<file path="config.mk">
export PLATFORM = ihp-sg13g2
export DESIGN_NAME = axi4_master_engine
export DESIGN_NICKNAME = d
export VERILOG_FILES = /design/src/rtl/axi4_master_engine.sv
export SDC_FILE = /design/constraint.sdc
export NUM_CORES = 1
export LEC_CHECK = 0
export BUFFER_PORTS_ARGS = -buffer_cell sg13g2_buf_2
export CAP_MARGIN = 20
export CORE_UTILIZATION = 42
export DETAILED_ROUTE_END_ITERATION = 10
export GPL_TIMING_DRIVEN = 0
export PLACE_DENSITY = 0.79
export SLEW_MARGIN = 20
export SYNTH_ARGS = -nofsm -noshare
export SYNTH_HDL_FRONTEND = slang
export SYNTH_SLANG_ARGS = --single-unit
export TNS_END_PERCENT = 100
</file>
<file path="constraint.sdc">
create_clock -name ACLK -period 0.9 [get_ports ACLK]
set_input_delay 0.09 -clock ACLK [delete_from_list [all_inputs] [get_ports ACLK]]
set_output_delay 0.09 -clock ACLK [all_outputs]
set_load 0.02 [all_outputs]
</file>
<file path="src/rtl/axi4_master_engine.sv">
// AXI4 initiator: turns one command into one INCR burst (AW->W->B or AR->R)
// and reports a single completion pulse with the collected response and error flag.
module axi4_master_engine #(
  parameter int DATA_WIDTH = 32,
  parameter int ADDR_WIDTH = 16
) (
  input  logic                  ACLK,
  input  logic                  ARESET,
  // command
  input  logic                  cmd_valid,
  output logic                  cmd_ready,
  input  logic                  cmd_write,
  input  logic [ADDR_WIDTH-1:0] cmd_addr,
  input  logic [7:0]            cmd_len,
  input  logic [2:0]            cmd_size,
  // write-beat source / read-beat sink
  input  logic [DATA_WIDTH-1:0] wr_data,
  input  logic                  wr_valid,
  output logic                  wr_ready,
  output logic [DATA_WIDTH-1:0] rd_data,
  output logic                  rd_valid,
  // completion
  output logic                  done,
  output logic [1:0]            done_resp,
  output logic                  done_err,
  // AXI4 write address / data / response
  output logic [ADDR_WIDTH-1:0] AWADDR,
  output logic [7:0]            AWLEN,
  output logic [2:0]            AWSIZE,
  output logic                  AWVALID,
  input  logic                  AWREADY,
  output logic [DATA_WIDTH-1:0] WDATA,
  output logic                  WVALID,
  output logic                  WLAST,
  input  logic                  WREADY,
  input  logic [1:0]            BRESP,
  input  logic                  BVALID,
  output logic                  BREADY,
  // AXI4 read address / data
  output logic [ADDR_WIDTH-1:0] ARADDR,
  output logic [7:0]            ARLEN,
  output logic [2:0]            ARSIZE,
  output logic                  ARVALID,
  input  logic                  ARREADY,
  input  logic [DATA_WIDTH-1:0] RDATA,
  input  logic [1:0]            RRESP,
  input  logic                  RLAST,
  input  logic                  RVALID,
  output logic                  RREADY
);

  typedef enum logic [2:0] {
    S_IDLE, S_AW, S_W, S_B, S_AR, S_R, S_DONE
  } state_t;

  state_t                  state_q, state_d;
  logic [ADDR_WIDTH-1:0]   addr_q;
  logic [7:0]              len_q;
  logic [2:0]              size_q;
  logic [7:0]              beat_cnt;
  logic                    last_beat;

  assign last_beat = (beat_cnt == len_q);

  always_ff @(posedge ACLK) begin
    if (ARESET) state_q <= S_IDLE;
    else        state_q <= state_d;
  end

  always_comb begin
    // NOTE: default first so every path assigns state_d and no latch is inferred.
    state_d = state_q;
    unique case (state_q)
      S_IDLE: if (cmd_valid) state_d = cmd_write ? S_AW : S_AR;
      S_AW:   if (AWREADY) state_d = S_W;
      S_W:    if (WVALID && WREADY && WLAST) state_d = S_B;
      S_B:    if (BVALID) state_d = S_DONE;
      S_AR:   if (ARREADY) state_d = S_R;
      // A missing RLAST still ends the burst on the len-th beat.
      S_R:    if (RVALID && (RLAST || last_beat)) state_d = S_DONE;
      S_DONE: state_d = S_IDLE;
      default: state_d = S_IDLE;
    endcase
  end

  assign cmd_ready = (state_q == S_IDLE) && !ARESET;
  assign AWVALID   = (state_q == S_AW);
  assign ARVALID   = (state_q == S_AR);
  assign BREADY    = (state_q == S_B);
  assign RREADY    = (state_q == S_R);
  assign done      = (state_q == S_DONE);
  // One bubble per W beat: the source is only offered a slot while the W register is empty.
  assign wr_ready  = (state_q == S_W) && !WVALID;
  assign rd_data   = RDATA;
  assign rd_valid  = RVALID && RREADY;

  assign AWADDR = addr_q;
  assign AWLEN  = len_q;
  assign AWSIZE = size_q;
  assign ARADDR = addr_q;
  assign ARLEN  = len_q;
  assign ARSIZE = size_q;

  // Control state: everything whose value is visible while idle is reset.
  always_ff @(posedge ACLK) begin
    if (ARESET) begin
      // NOTE: sequential state uses non-blocking assignments only, so all flops update together.
      beat_cnt  <= '0;
      WVALID    <= 1'b0;
      WLAST     <= 1'b0;
      done_resp <= 2'b00;
      done_err  <= 1'b0;
    end else begin
      unique case (state_q)
        S_IDLE: begin
          if (cmd_valid) begin
            beat_cnt  <= '0;
            done_resp <= 2'b00;
            done_err  <= 1'b0;
          end
        end
        S_W: begin
          if (wr_valid && wr_ready) begin
            WLAST  <= last_beat;
            WVALID <= 1'b1;
          end else if (WVALID && WREADY) begin
            WVALID   <= 1'b0;
            beat_cnt <= beat_cnt + 8'd1;
            if (WLAST) WLAST <= 1'b0;
          end
        end
        S_B: begin
          if (BVALID) done_resp <= BRESP;
        end
        S_R: begin
          if (RVALID) begin
            beat_cnt <= beat_cnt + 8'd1;
            if (RRESP != 2'b00) done_resp <= 2'b10;
            if (RLAST != last_beat) done_err <= 1'b1;
          end
        end
        default: ;
      endcase
    end
  end

  // NOTE: pure datapath registers carry no reset; they are always loaded before use.
  always_ff @(posedge ACLK) begin
    if (state_q == S_IDLE && cmd_valid) begin
      addr_q <= cmd_addr;
      len_q  <= cmd_len;
      size_q <= cmd_size;
    end
    if (wr_valid && wr_ready) WDATA <= wr_data;
  end

endmodule

</file>
[Word level (Yosys, flattened, before mapping)]
Index checks and enable logic that the tools add are counted.
Cells by class
  add/subtract/negate cells: 1
  equal/unequal tests: 19
  muxes and demuxes: 25
  reduce and logical (&&, ||, !) cells: 22
Operators by type and width (number)
  8-bit 2-to-1 mux: 4
  8-bit one-hot mux with 3 select lines: 1
  3-bit 2-to-1 mux: 7
  3-bit one-hot mux with 6 select lines: 1
  2-bit by 1-bit inequality test with 1-bit output (second input constant): 6
  2-bit inequality test (second input constant): 5
  5-bit AND reduction: 2
  3-bit equality test (second input constant): 3
  8-bit by 1-bit adder with 8-bit output (second input constant): 1
  8-bit equality test: 1
  1-bit logical AND: 8
  2-bit 2-to-1 mux: 4
  3-bit by 2-bit equality test with 1-bit output (second input constant): 2
  1-bit 2-to-1 mux: 6
  2-bit one-hot mux with 3 select lines: 1
  6-bit AND reduction: 1
  2-bit nonzero test: 3
  3-bit nonzero test: 2
  4-bit AND reduction: 1
  3-bit by 1-bit equality test with 1-bit output (second input constant): 1
  3-bit zero test: 1
  1-bit zero test: 2
  1-bit one-hot mux with 2 select lines: 1
  2-bit AND reduction: 1
  2 further kinds: 2
Word-level totals
  register bits after elaboration: 75
  output and inout bits: 131

[Depth between registers and ports, before layout]
Gate-level depths: netlist (run 1).
  depth in word-level cells: 5
  depth in mapped cells: 7

[Worst setup path before layout (run 1)]
Ideal clock, no wire load.
  path type: flip-flop to flip-flop
  from: register state_q[2]
  to: register WDATA[10]
  setup time: 0.122 ns
  arrival: 0.947 ns
  data required time: 0.778 ns
  slack: -0.169 ns
  stages on the path, launching flop included: 7
  clock period less this slack: 1.069 ns
  cells stage by stage: dfrbpq_1 nand2b_2 nor3_2 and2_1 buf_8 buf_16 mux2_1
Between the ends
  word-level cells in the longest chain between the ends: 3
RTL lines
  start: declaration: line 56  | state_t state_q, state_d;
  start signal: assignment: line 67  | else state_q <= state_d;
  3-bit by 2-bit equality test with 1-bit output: line 93  | assign wr_ready = (state_q == S_W) && !WVALID;
  1-bit logical AND: line 93
  named net wr_ready: line 19  | output logic wr_ready,
  1-bit logical AND: line 154  | if (wr_valid && wr_ready) WDATA <= wr_data;
  end signal: assignment: line 154
  end: declaration: line 32  | output logic [DATA_WIDTH-1:0] WDATA,
The timed path passes the listed nets, and every way through them passes these cells.
A chain may end at the register's enable or synchronous reset.

[Final worst setup path (run 1)]
  from: register state_q[1]
  to: register beat_cnt[2]
Between the ends
  word-level cells in the longest chain between the ends: 5
RTL lines
  3-bit by 2-bit equality test with 1-bit output: line 93, 114
  1-bit logical AND: line 93
  1-bit logical AND: line 123  | if (wr_valid && wr_ready) begin
  2-bit inequality test (no source line)
  5-bit AND reduction (no source line)
  end signal: assignment: line 128  | beat_cnt <= beat_cnt + 8'd1;
  end signal: assignment: line 137  | beat_cnt <= beat_cnt + 8'd1;
  end: declaration: line 60  | logic [7:0] beat_cnt;
Parallel ways exist; a longest one is shown, timed or not.

==> metrics, run 1 <==
status finished with violations; failing checks fanout limit, setup timing; Sw Share 0.260; max-fanout violation count 1; htree depth 4; Peak VDD IR 0.0124 V; HP Start ARESET; clock sink count 75; Die W between 150 and 200 um; clk buf depth 2; final core utilization 0.766; sum of negative setup slack -14.66 ns; simple logic cell fraction of the synthesized area 0.0881; mux cell area share after synthesis 0.163; Clk Latency, worst-skew pair ~0.33 ns; Flop pwr share 0.476; Min-Delay Path Depth 3; GPL Wtd Cong around 0.65; initial core utilization 0.431; Pins Over Slew Limit 0; Metal3 WL 8000 um; drt initial violations 300; largest family of logic cells by synthesized area multiplexers; post-synth top area cell dfrbpq_1; Pleak 375 nW; actual slew at the worst max-slew pin between 0.2 and 0.25 ns; Port-buffer cells approximately 200; Synth Warn # 1; clock share of power 0.181; Worst slew margin 0.911; Chip Height ~160 um; WL/cell roughly 27 um; Mean Syn Cell Area roughly 20 sq um; Max-Cap Viols 0; Seq cells post-synth 75; CTS tree done; R2R cell count 10; commonest register cell after synthesis dfrbpq_1; flop2flop setup slack -0.32 ns; count leader, synth dfrbpq_1; Logic pwr share 0.343; Setup Viol. Count Final 83; Critical Setup Path Class flip-flop to flip-flop; leading post-synthesis cells by instance count 75 x dfrbpq_1, 60 x buf_1, 57 x mux2_1, 17 x a21oi_1; area of the multi-input gates around 0.0024 sq mm; Critical Path Sink Type flip-flop; startpoint class of the critical path flip-flop; I/O pins between 200 and 250; cell-internal power 0.00992 W; Synth Cell Area 0.00681 sq mm; Hold EP state_q[2]; Crit path largest cell delay around 0.20 ns; RSZ-0062 raised after global routing true; Critical Path Fanout Max 8; area growth from synthesis to layout 77.8%; Vias per Instance 4.97; Die ar. 0.0264 sq mm; Hold Path Class primary input to flip-flop; minimum clock period approximately 1.2 ns; Worst EP arrival between 1 and 1.5 ns; via count 3,802; Pwr Density 1110 mW/mm^2; core area about 0.016 sq mm; final worst slack -0.325 ns; global-route wire length before repair slightly below 30,000 um; total wire length about 20,000 um; sequential cell area approximately 0.0037 sq mm; post-DP HPWL between 10,000 and 15,000 um; drt pass-1 iters 4; Metal4 WL slightly above 1000 um; CP max stage cell dfrbpq_2; Cell variety after synth 35; Synth Instances between 300 and 400; compound-gate portion of the synthesized area 0.0620; Required @ worst endpoint roughly 1.1 ns; crit-path cells buf_8 -> buf_16 -> nand3b_1 -> buf_1 -> inv_2 -> a22oi_1 -> buf_4 -> buf_8 -> o21ai_1 -> a21oi_1; reg2reg start state_q[1]; fmax a little over 800 MHz; share of the synthesized area in the top cell type 0.539; RR Endpoint beat_cnt[2]; drt drc 0; Detail Route Antenna Nets 0; grt ovf 0; # fillers about 580; skew final roughly 0.0047 ns; top cells by area, synth dfrbpq_1 54%, mux2_1 15%, buf_1 6.4%; Final Hold Viols 0; cell row count 33; layout net count 858; root buf cell buf_4; most frequent CP cell buf_8; largest net degree at the start of global routing 17; vias in the first global route about 3,900; all-layer global routing usage 0.101; Inserted Clock Buffers 17; share of layout cells above drive strength 1 0.413; sequential share of the synthesized area 0.539; # diodes 0; xor/xnor share of the synthesized area 0.0192; Well Taps 0; period utilization 1.36; clock-pin slew on the worst setup and hold paths approximately 0.040 ns; initial antenna violation count 0; Psw 0.00348 W; wire length on Metal2 between 10,000 and 15,000 um
[kinds of logic after synthesis]
| family | count (synthesis) |
|---|---|
| flops | 75 |
| buf+inv | 86 |
| xor+xnor | 9 |
| other cells | 1 |
| compound gates | 42 |
| simple gates | 60 |
| mux | 61 |
[layout by cell type (no fill, tap or decap), drive strengths merged]
master	count
buf	362
tiehi	75
dfrbpq	75
dlygate4sd3	64
mux2	61
a21oi	19
inv	17
o21ai	12
nor2	12
nand2	10
xor2	9
a22oi	6
nor3	5
or2	5
nand3b	4
nand3	4
nand4	4
a21o	4
nor4	4
and2	3
nor2b	3
and3	2
nand2b	1
or4	1
or3	1
and4	1
a221oi	1
[power by group through the flow]
stage	clock network (W)	registers, W	logic (W)
final	0.00242	0.00638	0.00460
after global routing	0.00263	0.00647	0.00488
after CTS	0.00248	0.00637	0.00426
after detailed placement	0	0.00641	0.00369
after global placement	0	0.00635	0.00362
after floorplan	0	0.00689	0.00160
[per-stage QoR]
step,power [W],setup slack [ns],area [sq um],std cells,hold WS [ns]
finish,0.0134,-0.325,12100,765,0.0368
global route,0.0140,-0.386,12100,765,0.0253
CTS,0.0131,-0.257,11700,753,0.0222
detailed placement,0.0101,-0.806,9340,625,0.279
global placement,0.00997,-0.155,9250,612,0.280
floorplan,0.00849,-0.154,7400,408,0.143
[cell type report]
| cell class | count | area share |
|---|---|---|
| timing repair buffer | 327 | 0.339 |
| sequential | 75 | 0.306 |
| multi-input combinational | 172 | 0.195 |
| buffer | 72 | 0.0680 |
| tie | 75 | 0.0449 |
| clock buffer | 27 | 0.0383 |
| inverter | 12 | 0.00674 |
| clock inverter | 5 | 0.00225 |
[metal layers]
metal	up-vias	share of wire	global-route usage
Metal1	1926	-	-
Metal2	1718	0.56	0.269
Metal3	155	0.39	0.144
Metal4	3	0.050	0.00619
Metal5	-	0.00088	0
[how the worst max path moves through the flow]
stage               cells past startpoint  slack (ns)         from     endpoint
floorplan                               6       -0.15   state_q[2]    WDATA[10]
global placement                        5       -0.16  beat_cnt[0]   state_q[0]
detailed placement                      9       -0.81   state_q[0]     ARLEN[5]
CTS                                     8       -0.26   state_q[0]     rd_valid
global route                           10       -0.39   state_q[1]  beat_cnt[6]
finish                                 10       -0.32   state_q[1]  beat_cnt[2]
[critical path: cells and delay by family (launching register included)]
kind | cells | cell delay (ns)
flops | 1 | 0.20
buf+inv | 6 | 0.50
compound gates | 3 | 0.27
simple gates | 1 | 0.12
[repair_timing]
item                       4_1_cts  5_1_grt
hold buffers                    64        0
resized for setup               79       39
hold endpoints to repair        65        0
setup buffers                   33       18
setup endpoints to repair       83       85
pin swaps                       24       30
[state kept, by name (all words and copies together) (netlist names)]
signal and count:
WDATA 32, state_q 3, ARSIZE 3, ARADDR 16, ARLEN 8, WLAST 1, done_err 1, done_resp 2
beat_cnt 8, WVALID 1
Note: power is estimated with default switching activity, not from simulation.
==> run 2, diff against run 1 <==
- SKIP_CTS_REPAIR_TIMING: unset -> 1
==> metrics, run 2 (same netlist as run 1, synthesis figures left out) <==
area growth from synthesis to layout 70.6%; root buf cell buf_4; number of cells on the critical path 8; most frequent CP cell buf_16; WP buf/inv 7; reg2reg start state_q[0]; period utilization 1.30; Critical Setup Path Class flip-flop to output port; R2R cell count 10; Clk Latency, worst-skew pair around 0.33 ns; # diodes 0; Crit path largest cell delay ~0.21 ns; max reg flops 32; Metal4 WL about 600 um; drt initial violations about 220; htree depth 4; drt pass-1 iters 4; Worst slew margin 0.920; via count approximately 3,700; Vias per Instance between 4 and 5; fmax ~850 MHz; clock-pin slew on the worst setup and hold paths 0.04 ns; Inserted Clock Buffers 17; share of layout cells above drive strength 1 0.393; post-DP HPWL between 10,000 and 15,000 um; RR Endpoint beat_cnt[5]; Die ar. about 0.026 sq mm; Required @ worst endpoint between 0.8 and 0.9 ns; Critical Path Sink Type output port; Final Hold Viols 0; layout net count about 840; all-layer global routing usage 0.0818; Well Taps 0; Metal3 WL a little under 8000 um; cell row count 33; worst setup path startpoint state_q[0]; Worst EP arrival 1.08 ns; initial core utilization 0.431; fin cells 751; crit path capture rd_valid; clock sink count between 70 and 80; actual slew at the worst max-slew pin between 0.2 and 0.25 ns; max-fanout violation count 1; Die W approximately 160 um; Critical Path Fanout Max 7; placed cells ~630; crit-path cells buf_16 -> buf_16 -> buf_16 -> nand3_1 -> buf_4 -> buf_16 -> inv_8 -> buf_16; total wire length slightly below 20,000 um; skew final about 0.0054 ns; startpoint class of the critical path flip-flop; I/O pins roughly 240; Chip Height about 160 um; Biggest register WDATA; Port-buffer cells just over 200; Pwr Density ~1100 mW/mm^2; clk buf depth 2; most frequent cells in the layout 202 x buf_2, 99 x buf_1, 75 x tiehi, 63 x dlygate4sd3_1, 59 x dfrbpq_1; flop2flop setup slack -0.27 ns; Pins Over Slew Limit 0; GPL Wtd Cong 0.649; vias in the first global route 3,360; RSZ-0062 raised after global routing true; CP max stage cell dfrbpq_2; core area 0.0158 sq mm; drt drc 0; global-route wire length before repair approximately 24,000 um; Pleak approximately 390 nW; Peak VDD IR about 0.012 V; status finished with violations; wire length on Metal2 11,300 um; Hold Path Class primary input to flip-flop; CTS tree done; final worst slack -0.272 ns; initial antenna violation count 0; Max-Cap Viols 0; minimum clock period around 1.2 ns; sum of negative setup slack -14.01 ns; most common cell after layout, fill and taps aside buf_2; failing checks fanout limit, setup timing; largest net degree at the start of global routing 17; WL/cell between 20 and 30 um; grt ovf 0; CP delay by family, top buffers and inverters; Detail Route Antenna Nets 0; Setup Viol. Count Final just over 80
[run 2: cell types whose count changed in the layout (fill, tap and decap cells not counted), moves of 2 or more]
cell,change
a21oi_1,+2
a21oi_2,-2
buf_1,+3
buf_16,-8
buf_2,-6
buf_8,-3
nand2_1,+2
nand2_2,-2
nor3_1,+2
nor3_2,-2
[run 2: stage by stage]
step | worst slack (ns) | utilization | area [sq um] | hold WS [ns] | total power, W
floorplan | -0.154 | - | 7400 | 0.143 | 0.00849
global placement | -0.155 | 0.585 | 9250 | 0.280 | 0.00997
detailed placement | -0.806 | 0.591 | 9340 | 0.279 | 0.0101
CTS | -0.816 | 0.622 | 9840 | -0.0736 | 0.0126
global route | -0.351 | 0.736 | 11600 | 0.0131 | 0.0136
finish | -0.272 | 0.736 | 11600 | 0.0294 | 0.0130
[run 2: worst min path at each step]
stage / from / to / slack [ns] / cells past startpoint
after floorplan: ARESET / done_resp[1] / 0.14 / 1
after global placement: wr_data[23] / WDATA[23] / 0.28 / 2
after detailed placement: wr_data[9] / WDATA[9] / 0.28 / 2
after CTS: wr_data[17] / WDATA[17] / -0.07 / 2
after global routing: RLAST / done_err / 0.01 / 3
final: RLAST / done_err / 0.03 / 3
[run 2: tightest hold or removal path, stage by stage]
cell and delay [ns]:
buf_2 0.06, xor2_1 0.09, o21ai_1 0.08
[run 2: area by class of cell]
cell class / instances / area (sq um)
plain buffers: 73 / 802
clock buffers: 27 / 464
tie cells: 75 / 544
fillers: 615 / 4180
multi-input cells: 172 / 2340
flip-flops and latches: 75 / 3700
inverters: 12 / 81.6
clock inverters: 5 / 27.2
repair buffers: 312 / 3660
[run 2: routing by layer]
| layer | up-vias | part of all wire | global-route usage |
|---|---|---|---|
| Metal5 | - | 0 | 0 |
| Metal4 | 0 | 0.031 | 0.00103 |
| Metal3 | 113 | 0.40 | 0.129 |
| Metal2 | 1662 | 0.57 | 0.205 |
| Metal1 | 1898 | - | - |
[run 2: power by group]
| group | total [W] | internal (W) | switching (W) |
|---|---|---|---|
| logic | 0.00420 | 0.00219 | 0.00201 |
| registers | 0.00638 | 0.00594 | 0.000445 |
| clock network | 0.00241 | 0.00148 | 0.000935 |
| total | 0.0130 | 0.00961 | 0.00339 |
==> run 3, diff against run 2 <==
==> constraint.sdc (replaced) <==
create_clock -name ACLK -period 0.9 [get_ports ACLK]
set_input_delay 0 -clock ACLK [delete_from_list [all_inputs] [get_ports ACLK]]
set_output_delay 0 -clock ACLK [all_outputs]
set_load 0.02 [all_outputs]
==> metrics, run 3 (same netlist as run 1, synthesis figures left out) <==
status finished with violations; failing checks fanout limit, setup timing; most frequent cells in the layout 208 x buf_2, 91 x buf_1, 75 x tiehi, 67 x dlygate4sd3_1, 60 x dfrbpq_1; root buf cell buf_4; Pleak 379 nW; Final Hold Viols 0; Worst slew margin 0.918; initial core utilization 0.431; most common cell after layout, fill and taps aside buf_2; actual slew at the worst max-slew pin 0.205 ns; Crit path largest cell delay 0.21 ns; Vias per Instance 4.94; core area 0.0158 sq mm; Metal3 WL between 7000 and 8000 um; total wire length between 20,000 and 25,000 um; cell-internal power slightly below 0.01 W; CTS tree done; Hold Path Class primary input to flip-flop; placed cell areas around 0.0093 sq mm; layout net count roughly 850; most frequent CP cell a21oi_2; RSZ-0062 raised after global routing true; placed cells 625; Critical Setup Path Class flip-flop to flip-flop; Biggest register WDATA; Critical Path Sink Type flip-flop; period utilization 1.31; Die W roughly 160 um; Clk Latency, worst-skew pair approximately 0.33 ns; post-route cell area 0.0120 sq mm; drt pass-1 iters 4; fin cells roughly 760; Die ar. 0.0264 sq mm; CP max stage cell dfrbpq_2; Setup Viol. Count Final 82; clk buf depth 2; I/O pins 237; Port-buffer cells 204; Pwr Density between 1000 and 1500 mW/mm^2; grt ovf 0; global-route wire length before repair 24,100 um; post-DP HPWL between 10,000 and 15,000 um; drt drc 0; area growth from synthesis to layout 75.9%; Sw Share 0.261; Required @ worst endpoint about 1.1 ns; Worst EP arrival approximately 1.4 ns; Pins Over Slew Limit 0; WL/cell ~27 um; wire length on Metal2 about 12,000 um; all-layer global routing usage 0.0818; skew final ~0.0037 ns; crit-path cells buf_8 -> buf_16 -> nand3b_1 -> buf_1 -> or2_1 -> a21oi_2 -> o21ai_1 -> a21oi_2; Peak VDD IR 0.0169 V; htree depth 4; # diodes 0; via count between 3,000 and 4,000; Metal4 WL about 700 um; clock share of power 0.182; clock-pin slew on the worst setup and hold paths roughly 0.030 ns; fmax 851 MHz; drt initial violations approximately 220; max reg flops 32; Chip Height ~160 um; max-fanout violation count 1; flop2flop setup slack -0.28 ns; cell row count 33; Detail Route Antenna Nets 0; vias in the first global route 3,360; share of layout cells above drive strength 1 0.412; Critical Path Fanout Max 6; clock sink count 75; Inserted Clock Buffers 17; Psw approximately 0.0035 W; Max-Cap Viols 0; GPL Wtd Cong 0.649; minimum clock period ~1.2 ns; initial antenna violation count 0; startpoint class of the critical path flip-flop; largest net degree at the start of global routing 17; Well Taps 0; Logic pwr share 0.336; final worst slack -0.276 ns; Flop pwr share 0.482
-- run 3: layout make-up --
type,instances,area [sq um]
Buffer,73,824
Clock buffer,27,464
Clock inverter,5,27.2
Fill cell,592,3820
Inverter,12,85.3
Multi-Input combinational cell,172,2360
Sequential cell,75,3700
Tie cell,75,544
Timing Repair Buffer,320,3980
-- run 3: power by group through the flow --
| stage | combinational, W | sequential, W | clock [W] |
|---|---|---|---|
| floorplan | 0.00160 | 0.00689 | 0 |
| CTS | 0.00371 | 0.00637 | 0.00248 |
| finish | 0.00445 | 0.00638 | 0.00242 |
| global route | 0.00472 | 0.00648 | 0.00262 |
| global placement | 0.00362 | 0.00635 | 0 |
| detailed placement | 0.00369 | 0.00641 | 0 |
-- run 3: stage by stage --
step | power (W) | hold WS [ns] | utilization | setup TNS (ns) | setup slack [ns]
finish | 0.0133 | 0.0251 | 0.758 | -14.16 | -0.276
floorplan | 0.00849 | 0.0527 | - | -5.30 | -0.154
CTS | 0.0126 | -0.164 | 0.622 | -37.52 | -0.816
detailed placement | 0.0101 | 0.139 | 0.591 | -34.27 | -0.806
global route | 0.0138 | 0.0212 | 0.758 | -18.72 | -0.319
global placement | 0.00997 | 0.140 | 0.585 | -6.27 | -0.155
-- run 3: metal layers --
layer	global-route usage	share of wire
Metal5	0	0
Metal3	0.129	0.39
Metal4	0.00103	0.034
Metal2	0.205	0.58
-- run 3: worst max-delay path, delay by kind of cell (launching register included) --
family / cells / cell delay [ns]
buf+inv: 3 / 0.26
flops: 1 / 0.21
simple gates: 2 / 0.28
compound gates: 3 / 0.30
-- run 3: path summary, 6_finish.rpt --
check / startpoint / endpoint / cells after the start
min reg2reg: done_err / done_err / 2
max reg2reg: state_q[1] / state_q[0] / 8
min: cmd_write / state_q[2] / 5
max: state_q[1] / state_q[0] / 8
